$ cat src/rtl/bitstream_byte_fifo.sv
// Byte prefetch buffer feeding the arithmetic decoder: circular storage
// followed by a registered head byte that is held until the decoder consumes it.
module bitstream_byte_fifo #(
    parameter int unsigned DEPTH  = 16,
    parameter int unsigned ADDR_W = 4
) (
    input  logic              clk,
    input  logic              reset,
    input  logic              flush,
    input  logic              in_valid,
    input  logic [7:0]        in_data,
    output logic              in_ready,
    input  logic              request,
    output logic [7:0]        data,
    output logic              data_ready,
    output logic [ADDR_W:0]   level,
    output logic              underflow
);

    localparam int unsigned CNT_W = ADDR_W + 1;
    localparam logic [CNT_W-1:0] FULL_CNT = CNT_W'(DEPTH);

    logic [7:0]        mem [DEPTH];
    logic [ADDR_W-1:0] wr_ptr;
    logic [ADDR_W-1:0] rd_ptr;
    logic [CNT_W-1:0]  count;

    logic              wr_en;
    logic              consume;
    logic              refill;
    logic [CNT_W-1:0]  count_nxt;
    logic              data_ready_nxt;

    // Handshake decode and next occupancy; in_ready is a register so the
    // source never sees a combinational path from request or in_valid.
    always_comb begin
        wr_en          = in_valid & in_ready;
        consume        = request & data_ready;
        refill         = (~data_ready | consume) & (count != '0);
        count_nxt      = count + CNT_W'(wr_en) - CNT_W'(refill);
        data_ready_nxt = data_ready;
        if (refill) begin
            data_ready_nxt = 1'b1;
        end else if (consume) begin
            data_ready_nxt = 1'b0;
        end
    end

    // Storage array; contents are meaningless while count is zero, so no reset.
    always_ff @(posedge clk) begin
        if (wr_en && !flush) begin
            mem[wr_ptr] <= in_data;
        end
    end

    // Pointers, occupancy, head register and status flags; flush wins over
    // any concurrent write or request.
    always_ff @(posedge clk or negedge reset) begin
        if (!reset) begin
            wr_ptr     <= '0;
            rd_ptr     <= '0;
            count      <= '0;
            data       <= 8'h00;
            data_ready <= 1'b0;
            in_ready   <= 1'b1;
            level      <= '0;
            underflow  <= 1'b0;
        end else if (flush) begin
            wr_ptr     <= '0;
            rd_ptr     <= '0;
            count      <= '0;
            data       <= 8'h00;
            data_ready <= 1'b0;
            in_ready   <= 1'b1;
            level      <= '0;
            underflow  <= 1'b0;
        end else begin
            if (wr_en) begin
                wr_ptr <= wr_ptr + ADDR_W'(1);
            end
            if (refill) begin
                data   <= mem[rd_ptr];
                rd_ptr <= rd_ptr + ADDR_W'(1);
            end
            count      <= count_nxt;
            data_ready <= data_ready_nxt;
            in_ready   <= (count_nxt != FULL_CNT);
            level      <= count_nxt + CNT_W'(data_ready_nxt);
            underflow  <= underflow | (request & ~data_ready);
        end
    end

endmodule

$ cat config.mk
export PLATFORM = asap7
export DESIGN_NAME = bitstream_byte_fifo
export DESIGN_NICKNAME = d
export VERILOG_FILES = /design/src/rtl/bitstream_byte_fifo.sv
export SDC_FILE = /design/constraint.sdc
export NUM_CORES = 1
export LEC_CHECK = 0
export BUFFER_PORTS_ARGS = -buffer_cell BUFx3_ASAP7_75t_R
export CAP_MARGIN = 20
export CORE_ASPECT_RATIO = 0.8
export CORE_MARGIN = 1.5
export CORE_UTILIZATION = 34
export CORNER = BC
export DETAILED_ROUTE_END_ITERATION = 10
export HOLD_SLACK_MARGIN = 10.0
export PLACE_DENSITY = 0.55
export SYNTH_ARGS = -nofsm -noshare
export SYNTH_HDL_FRONTEND = slang
export SYNTH_SLANG_ARGS = --single-unit
$ cat constraint.sdc
# times in ps, capacitances in fF
create_clock -name clk -period 530 [get_ports clk]
set_clock_uncertainty 5 [all_clocks]
set_input_delay 53 -clock clk [delete_from_list [all_inputs] [get_ports clk]]
set_output_delay 53 -clock clk [all_outputs]
set_load 3 [all_outputs]
== Word-level counts from Yosys, hierarchy flattened ==
Memory sizes are Yosys's and may differ from the RTL's.
Index checks and enable logic that the tools add are counted.
Storage, ports and cells
  word-level logic and storage cells: 42
  bits in latches: 0
  memories kept: 1
  input bits: 13
  output and inout bits: 16
  bits in registers: 29
  bits in writable memories: 128
  memory bits (read-only): 0
Memory list
  mem: depth 16, width 8, rd ports 1, clocked after Yosys merged registers in 0, wr ports 1, line 23  | logic [7:0] mem [DEPTH];
Operators by class
  shift operators: 0
  eq/ne operators: 1
  $lt $le $gt $ge: 0
  $mul: 0
  add/subtract/negate cells: 5
  divide/modulo/power cells: 0
  reduce and logical (&&, ||, !) cells: 5
  bitwise gates (word level): 7
  mux-type cells: 15
Operator list (count)
  two-way mux 4 bit: 4
  two-way mux 8 bit: 2
  adder 5 x 1 -> 5 bit: 2
  two-way mux 5 bit: 2
  adder 4 x 1 -> 4 bit, second input constant: 2
  two-way mux 1 bit: 7
  inequality test 5 bit, second input constant: 1
  nonzero test 5 bit: 1
  subtractor 5 x 1 -> 5 bit: 1
  AND 1 bit: 4
  nonzero test 2 bit: 2
  bitwise OR 1 bit: 2
  logical AND 1 bit: 1
  logical NOT 1 bit: 1
  inverter 1 bit: 1

== Depth between registers and ports, before layout ==
Gate-level depths: netlist (run 1).
  depth in word-level cells: 6
  gate-level depth with buffers: 13
  depth with buffers taken out: 11

== Worst setup path before layout (run 1) ==
Ideal clock, no wire load.
  path kind: register to register
  start point: register count[1]
  end point: register level[3]
  stages on the path, launching flop included: 14
  period minus slack after synthesis: 355.3 ps
  buffers on the path: 2
  arrival: 335.6 ps
  data required time: 510.4 ps
  slack: 174.7 ps
  setup time: 14.6 ps
  path through: DFFASRHQNx1 > BUFx3 > AND5x2 > NOR2x1 > BUFx2 > NAND2x1 > AOI21x1 > FAx1 > XOR2x2 > XNOR2x2 > OR2x4 > AO21x2 > XOR2x2 > AND2x2
Between the ends
  longest elaborated chain between the ends: 5
  elaborated cells on any way between the ends: 7
  those cells by class: add/sub (3); mux (2); bitwise (1); reduce/logical (1)
Ends and longest elaborated chain
  start: declaration: line 26  | logic [CNT_W-1:0] count;
  start signal: assignment: line 85  | count <= count_nxt;
  branches (longest 3 deep; another with adder 5 x 1 -> 5 bit)
  adder 5 x 1 -> 5 bit (*): line 88  | level <= count_nxt + CNT_W'(data_ready_nxt);
  two-way mux 5 bit (*): line 68  | end else if (flush) begin
  end signal: assignment: line 88
  end: declaration: line 16  | output logic [ADDR_W:0] level,
Mark *: on every way between the ends.
A chain may end at the register's enable or synchronous reset.

== Worst setup path after layout (run 1) ==
Ends and elaborated chain as after synthesis.

==> out/summary.md, run 1 <==
The count of distinct cell types in the synthesized netlist came out at 38. The number of setup buffers added after CTS is 0. The area overhead of the layout relative to synthesis was 9.36%; the worst stage delay on the critical path was 82 ps. Largest buffer count on any clock path: 2.

The largest individual stage delay along the critical path comes from the cell FAx1_ASAP7_75t_R. The worst-case setup margin in the final layout was 150 ps. The floorplan has 59 rows. Dividing the final minimum period by the clock period gives 71.8%. In the routed design, unresolved DRC markers number 0.

At the later pin of the worst-skew pair, clock insertion delay measures 63 ps. For the worst flop-to-flop path, the logic depth is 9. Traced cell by cell, the critical path runs through AND5x2 -> NOR2x1 -> NAND2x1 -> AOI21x1 -> FAx1 -> OR2x4 -> AO21x2 -> XOR2x2 -> AND2x2. The number of global-route vias before repair was 5905. Counting instances, the worst hold path has a depth of 2. STA puts the critical path data arrival time at 425 ps.

Maximum vdd ir drop: 3.49 mV. The H-tree depth reported by CTS came out at 4. The wire length of the first global-routing pass is 3330 um. 0 antenna diodes ended up in the layout.

The tools report the routed wire length as 2180 um. In this run, post-CTS hold repair placed 13 buffers. For the area taken by flip-flops and latches, the log shows 48.3 um2. Final estimated routing congestion in global placement: 0.545. The overall power came out at 1.80 mW.

TritonCTS built the clock tree. The run gives 1.69% as the M4 track demand over resource. The tools report the startpoint of the tightest hold check path as in_data[7]. Including well taps, the total number of placed cells is 950.

Setup repair after global routing left no endpoint under its margin. After synthesis the netlist holds a flip-flop and latch count of 157. The sequential-to-total area share from yosys stat was 44.1%; the CTS clock-pin slew for the worst setup and hold paths was 13 ps. Detailed placement ended at an HPWL of 1430 um. The cell area that synthesis handed to floorplanning was 109 um2. The beginning of the worst register-to-register path is count[1].

For the fraction of M3 tracks used by global routing, the log shows 9.74%. The tools report the final total negative setup slack as 0 ps. The worst hold slack after final layout came out at 14.2 ps. Along the worst path, the maximum fanout reaches 13. For the pin with the worst max-slew slack, the measured transition is 185 ps. Number of hold violations in the final report: 0. The number of nets in the layout came out at 880.

Once layout is done, the placed cells without fillers occupy 120 um2. The tools report the master cell of the clock root buffer as BUFx4_ASAP7_75t_R. The detail route stage leaves a number of antenna-violating nets equal to 0. The ratio of cells with drive above 1 in the final layout is 29.4%, and the top-level port count is 29. Buffers placed on the I/O ports in this run total 28. The setup slack at placement is 153 ps. The layout has 1525 filler cells.

The run gives 2630 MHz as the achievable clock frequency. The busiest layer in global routing is M2. The final count of negative-setup-slack endpoints is 0.

Global routing consumed, on the M2 layer, 17.3% of the routing resources. The tools report the critical register-to-register path endpoint as level[3]. The flow ran to the end, and the final reports show no timing, DRC or antenna violations.

The library cell with the largest summed area after synthesis is DFFHQNx1_ASAP7_75t_R. The utilization after layout is 37.5%, and the post-cts repair resize count is 0. The run gives 42.0% as the relative max-transition margin.

Measured along the y axis, the die boundary spans 19.1 um. The mean cell area of the mapped netlist works out to 0.131 um2. The routed layout has 7026 vias. Element type at the critical path start: a flip-flop.

Synthesis produced a netlist whose cell count is 835. Dividing the detail-routed via count by the number of cells gives 7.05. The tool flagged a number of max-cap violations equal to 0. The endpoint kind of the worst setup timing path was a flip-flop. For hold timing, the worst endpoint is mem[0][7]. For flop-to-flop paths, the worst setup slack is 150 ps. The number of warnings reported in the yosys synthesis log was 1; the remaining global-route overflow was 0. The synthesized design devotes to its leading area cell type 34.1% of total area. Entering global routing, the biggest net connects 35 pins.

The setup path with the least slack is of type flip-flop to flip-flop. The wire length per cell after detailed routing came out at 2.19 um. For the number of pins exceeding their max-slew limit in the final report, the log shows 0. The tightest min-delay check is of the input port to flip-flop type. The aggregate global-route resource usage came out at 6.07%. After floorplanning, the core was sized to cover 319 um2. For the TritonCTS buffer count, the log shows 17. The area after detailed placement was 112 um2; the initial core utilization was 34.3%.

The die outline width is 23.1 um, and the footprint of the multi-input gates is 51.2 um2. Sorting the synthesized cells by area gives the leading types as DFFHQNx1_ASAP7_75t_R, DFFASRHQNx1_ASAP7_75t_R, NAND2x1_ASAP7_75t_R. The clock period minus final worst setup slack is 380 ps, and the areal power density over the cells is 15100 nW/um2. The count of non-filler cells in the finished layout came out at 997. The logs give 4 for the length of the first detailed-routing pass in iterations and 574 ps for the required arrival time at the worst endpoint.

In this run the static leakage power is 74.3 nW. The floorplan step defined a die boundary enclosing 439 um2. The detailed router finished its first iteration with 192 violations. The clock net in this run drives a total of 157 sinks.
## registers in the layout (all words and copies together), names as in the netlist
name	flops
level	5
mem	128
rd_ptr	4
count	5
data_ready	1
wr_ptr	4
data	8
in_ready	1
underflow	1
## kinds of logic after synthesis
group | after synthesis | share of synthesized area, %
buffers and inverters | 158 | 9.08
adder cells (fa/ha/maj) | 1 | 0.186
flip-flops | 157 | 44.1
other | 1 | 0.0399
XOR/XNOR | 10 | 1.46
AO/OA/AOI/OAI | 237 | 22.4
AND/OR/NAND/NOR | 271 | 22.7
## synth_stat cells (all sizes together)
cell,count
AND5,3
AND3,12
FA,1
OR4,4
AOI21,2
DFFHQN,128
XNOR2,6
AND4,2
OR3,7
TIEHI,1
NOR2,103
BUF,66
NAND2,115
AO21,102
OA21,41
DFFASRHQN,29
NAND3,3
OA33,16
AND2,9
NOR3,1
XOR2,4
OR2,12
OA211,73
INV,92
OAI21,3
## report_power, final
group          total, mW  leakage, nW  switching, mW  internal [mW]
Sequential         0.643         19.8         0.0749          0.568
Clock              0.544         6.68          0.191          0.353
Combinational      0.617         47.7          0.280          0.336
Total               1.80         74.3          0.546           1.26
## critical path: cells and delay by family (launching register included)
kind	cells	cell delay (ps)
and+or+nand+nor	5	150
adders and majority gates	1	82
DFF	1	66
AOI/OAI and AO/OA	2	38
xor gates and xnor gates	1	24
## routing by layer
metal | up-vias | routed length (um)
M7 | - | 0
M6 | 0 | 0
M5 | 0 | 29
M4 | 34 | 142
M3 | 274 | 897
M2 | 3928 | 1110
M1 | 2790 | -
## layout make-up
type / count / share of cell area [%]
repair buffers: 50 / 3.62
flip-flops and latches: 157 / 40.4
tie cells: 29 / 1.06
clock buffers: 26 / 5.32
well taps: 118 / 2.87
clock inverters: 6 / 0.633
inverters: 92 / 3.40
multi-input cells: 519 / 42.7
## cell usage in the layout, fill, tap and decap left out, types with 6 or more instances in the layout
cell type                Yosys  routed
DFFHQNx1_ASAP7_75t_R       128     128
NAND2x1_ASAP7_75t_R        114     114
AO21x1_ASAP7_75t_R         100     100
NOR2x1_ASAP7_75t_R          98      98
INVx1_ASAP7_75t_R           90      90
OA211x2_ASAP7_75t_R         73      73
OA21x2_ASAP7_75t_R          41      41
BUFx3_ASAP7_75t_R           22      32
DFFASRHQNx1_ASAP7_75t_R     29      29
TIEHIx1_ASAP7_75t_R          1      29
BUFx2_ASAP7_75t_R           31      17
OA33x2_ASAP7_75t_R          16      16
BUFx10_ASAP7_75t_R           0      16
OR2x2_ASAP7_75t_R           11      11
AND3x1_ASAP7_75t_R          11      11
AND2x2_ASAP7_75t_R           9       9
OR3x1_ASAP7_75t_R            6       6
XNOR2x2_ASAP7_75t_R          6       6
BUFx24_ASAP7_75t_R           0       6
## how the worst max path moves through the flow
stage / startpoint / endpoint / slack (ps) / cells after the start
6_report: count[1] / level[3] / 150 / 9
4_1_cts: count[1] / level[3] / 150 / 9
3_5_place_dp: count[1] / level[3] / 153 / 9
2_1_floorplan: count[1] / level[3] / 175 / 13
5_1_grt: count[1] / level[3] / 143 / 9
3_3_place_gp: count[1] / level[3] / 155 / 9
Note: power is estimated with default switching activity, not from simulation.
==> inputs of run 2 (changes only) <==
--- a/config.mk
+++ b/config.mk
@@ -13,7 +13,7 @@
 export CORNER = BC
 export DETAILED_ROUTE_END_ITERATION = 10
 export HOLD_SLACK_MARGIN = 10.0
-export PLACE_DENSITY = 0.55
+export PLACE_DENSITY = 0.57
 export SYNTH_ARGS = -nofsm -noshare
 export SYNTH_HDL_FRONTEND = slang
 export SYNTH_SLANG_ARGS = --single-unit
==> constraint.sdc (replaced) <==
# times in ps, capacitances in fF
create_clock -name clk -period 325 [get_ports clk]
set_clock_uncertainty 5 [all_clocks]
set_input_delay 32.5 -clock clk [delete_from_list [all_inputs] [get_ports clk]]
set_output_delay 32.5 -clock clk [all_outputs]
set_load 3 [all_outputs]
==> out/summary.md, run 2 (synthesis results as in run 1) <==
At the worst endpoint, the required time is 368 ps. Once layout is complete, the utilization of the core stands at 37.6%. The total overflow left after global routing is 0.

The tools report the core box area as 319 um2. The design draws 2.83 mW. The top-level port count is 29, and the relative max-transition margin is 64.4%. The first global-routing pass estimated 3230 um of wire. The depth of the worst register-to-register path came out at 11. The library cells used most frequently in the layout, excluding fill and tap cells, are DFFHQNx1_ASAP7_75t_R, NAND2x1_ASAP7_75t_R, AO21x1_ASAP7_75t_R.

The worst hold path begins at request. Setup repair after global routing left no endpoint under its margin. In this run the critical register-to-register path is launched from count[4]. The run gives 59 as the floorplan row count. The tools report the reported net switching power as 886 uW. The run gives 5.76% as the aggregate global-route resource usage.

The routed layout has 7073 vias. Number of flip-flops under the largest register name: 128. After clock tree synthesis, the clock-pin slew on the worst setup and hold paths is 12 ps. Setup violations remaining at the end of the flow were counted as 0. Entering global routing, the biggest net connects 34 pins.

The tree built by TritonCTS fans out to 157 sinks. Footprint of the multi-input gates: 51.3 um2. The TritonCTS buffer count was 17; the ratio of cells with drive above 1 in the final layout was 31.4%. Worst-margin pin slew: 114 ps. The clock latency at the later pin of the worst-skew pair is 63 ps, and the number of nets in the layout is 903. The tools report the maximum vdd ir drop as 5.84 mV.

The logs give 1509 for the number of fill cells in the layout and 1.94 mW for the internal power summed over all cells. The run gives 0 ps as the final total negative setup slack. Of the total power, the share spent switching nets is 31.3%. The largest fanout on the critical path is 4.

Leaving out fill and tap cells, the most frequent cell in the layout is DFFHQNx1_ASAP7_75t_R. After detailed routing, the average wire length per cell comes to 2.02 um. The flow ran to the end, and the final reports show no timing, DRC or antenna violations. Summing all flip-flop and latch instances after layout gives 48.3 um2. The routed wire length came out at 2060 um.

The die footprint is 439 um2. The die is 23.1 um wide. Per report_power, the sequential group accounts for 36.5% of the total. The worst-case setup margin in the final layout is 9.49 ps.

During placement, the flow inserted port buffers numbering 28. The number of remaining DRC errors is 0, and the ratio of routed vias to standard cells is 6.93. The setup slack at placement is 13.5 ps, and the number of cells on the worst hold path is 5.

The clock network accounts for 25.8% of the total power. The tools report the element type at the critical path start as a flip-flop. The proportion of power drawn by combinational gates was 37.7%. The floorplan die height came out at 19.1 um.

CTS placed an instance of BUFx4_ASAP7_75t_R at the clock tree root. The final cycle utilization of the critical path was 97.1%; the H-tree depth reported by CTS was 4. In this run the power density over the cells is 23500 nW/um2.

The worst path in the final design needs a cycle of 316 ps, including I/O delays and setup. The largest registers in the layout are mem: 128 flops, data: 8 flops. By startpoint and endpoint, the worst setup path is classified as flip-flop to flip-flop.

The register with the most flip-flops in the final layout is mem. For this configuration, the core starts out at a cell density of 34.3%. For this block, the initial DRC count from the detailed router was 185.

The worst min-delay path endpoint was data_ready. The worst hold path belongs to the class input port to flip-flop. The achievable clock frequency is 3170 MHz, and the largest buffer count on any clock path is 2.

At the end of routability-driven placement, the weighted congestion stood at 0.537. Across the run, the number of max-cap violations was 0. Summed over all cells, the static leakage comes to 74.4 nW.

The area overhead of the layout relative to synthesis was 9.69%; the number of pins exceeding their max-slew limit in the final report was 0. For the post-cts repair resize count, the log shows 0. The worst endpoint data arrival time is 359 ps, and the number of nets with antenna violations after detailed routing is 0. The internal reg-to-reg setup slack is 9 ps, and the length of the first detailed-routing pass in iterations is 4. Antenna cell count: 0. TritonCTS built the clock tree. The number of global-route vias before repair is 6158.

The tools report the endpoint kind of the worst setup timing path as a flip-flop. In this run the cell area measured after placement is 112 um2. The critical register-to-register path endpoint is level[3].

The logs give 0 for the number of hold violations in the final report and 120 um2 for the post-route cell area. The post-DP HPWL came out at 1400 um.
==> run 2: worst max-delay path by stage <==
stage / from / endpoint / slack, ps / depth (start not counted)
floorplan: count[1] / level[3] / -18 / 11
global placement: count[4] / level[3] / 18 / 11
detailed placement: count[4] / level[3] / 14 / 11
CTS: count[4] / level[3] / 11 / 11
global route: count[4] / level[3] / 4 / 11
finish: count[4] / level[3] / 9 / 11
==> run 2: per-stage QoR <==
step                std cells  hold slack (ps)
global placement          959             34.4
detailed placement        959             34.8
floorplan                 863             1.71
CTS                      1020             11.4
finish                   1020             15.5
global route             1020             12.1
==> run 2: critical path, stage by stage (launching register included) <==
cell,delay [ps]
DFFASRHQNx1_ASAP7_75t_R,50
AND5x2_ASAP7_75t_R,36
NOR2x2_ASAP7_75t_R,13
NAND2x2_ASAP7_75t_R,16
AOI21x1_ASAP7_75t_R,13
FAx1_ASAP7_75t_R,23
XOR2x2_ASAP7_75t_R,30
XNOR2x2_ASAP7_75t_R,29
OR2x4_ASAP7_75t_R,23
AO21x2_ASAP7_75t_R,22
XOR2x2_ASAP7_75t_R,24
AND2x2_ASAP7_75t_R,14
==> run 2: final cells by class <==
class,instances,share of cell area [%]
timing repair buffer,73,5.16
sequential,157,40.2
multi-input combinational,519,42.7
clock buffer,24,4.10
tie,29,1.06
clock inverter,8,0.486
inverter,92,3.39
tap,118,2.86
==> run 2: repair_timing <==
item,CTS,global route
setup buffers,0,0
endpoints found under the hold margin,169,0
hold buffers,29,0
==> run 2: power by group through the flow <==
stage,Sequential [mW],Combinational [mW],Clock [mW]
2_1_floorplan,1.04,0.935,0
3_3_place_gp,1.06,1.05,0
3_5_place_dp,1.05,1.06,0
4_1_cts,1.03,1.07,0.738
5_1_grt,1.04,1.11,0.761
6_report,1.03,1.07,0.730
==> run 2: routing by layer <==
layer / track usage [%] / part of all wire (%) / vias up / wire, um
M2: 16.4 / 52 / 3935 / 1070
M1: - / - / 2836 / -
M6: 0 / 0 / 0 / 0
M3: 9.19 / 40 / 267 / 822
M7: 0 / 0 / - / 0
M5: 1.33 / 1.7 / 0 / 34
M4: 1.60 / 6.5 / 35 / 133
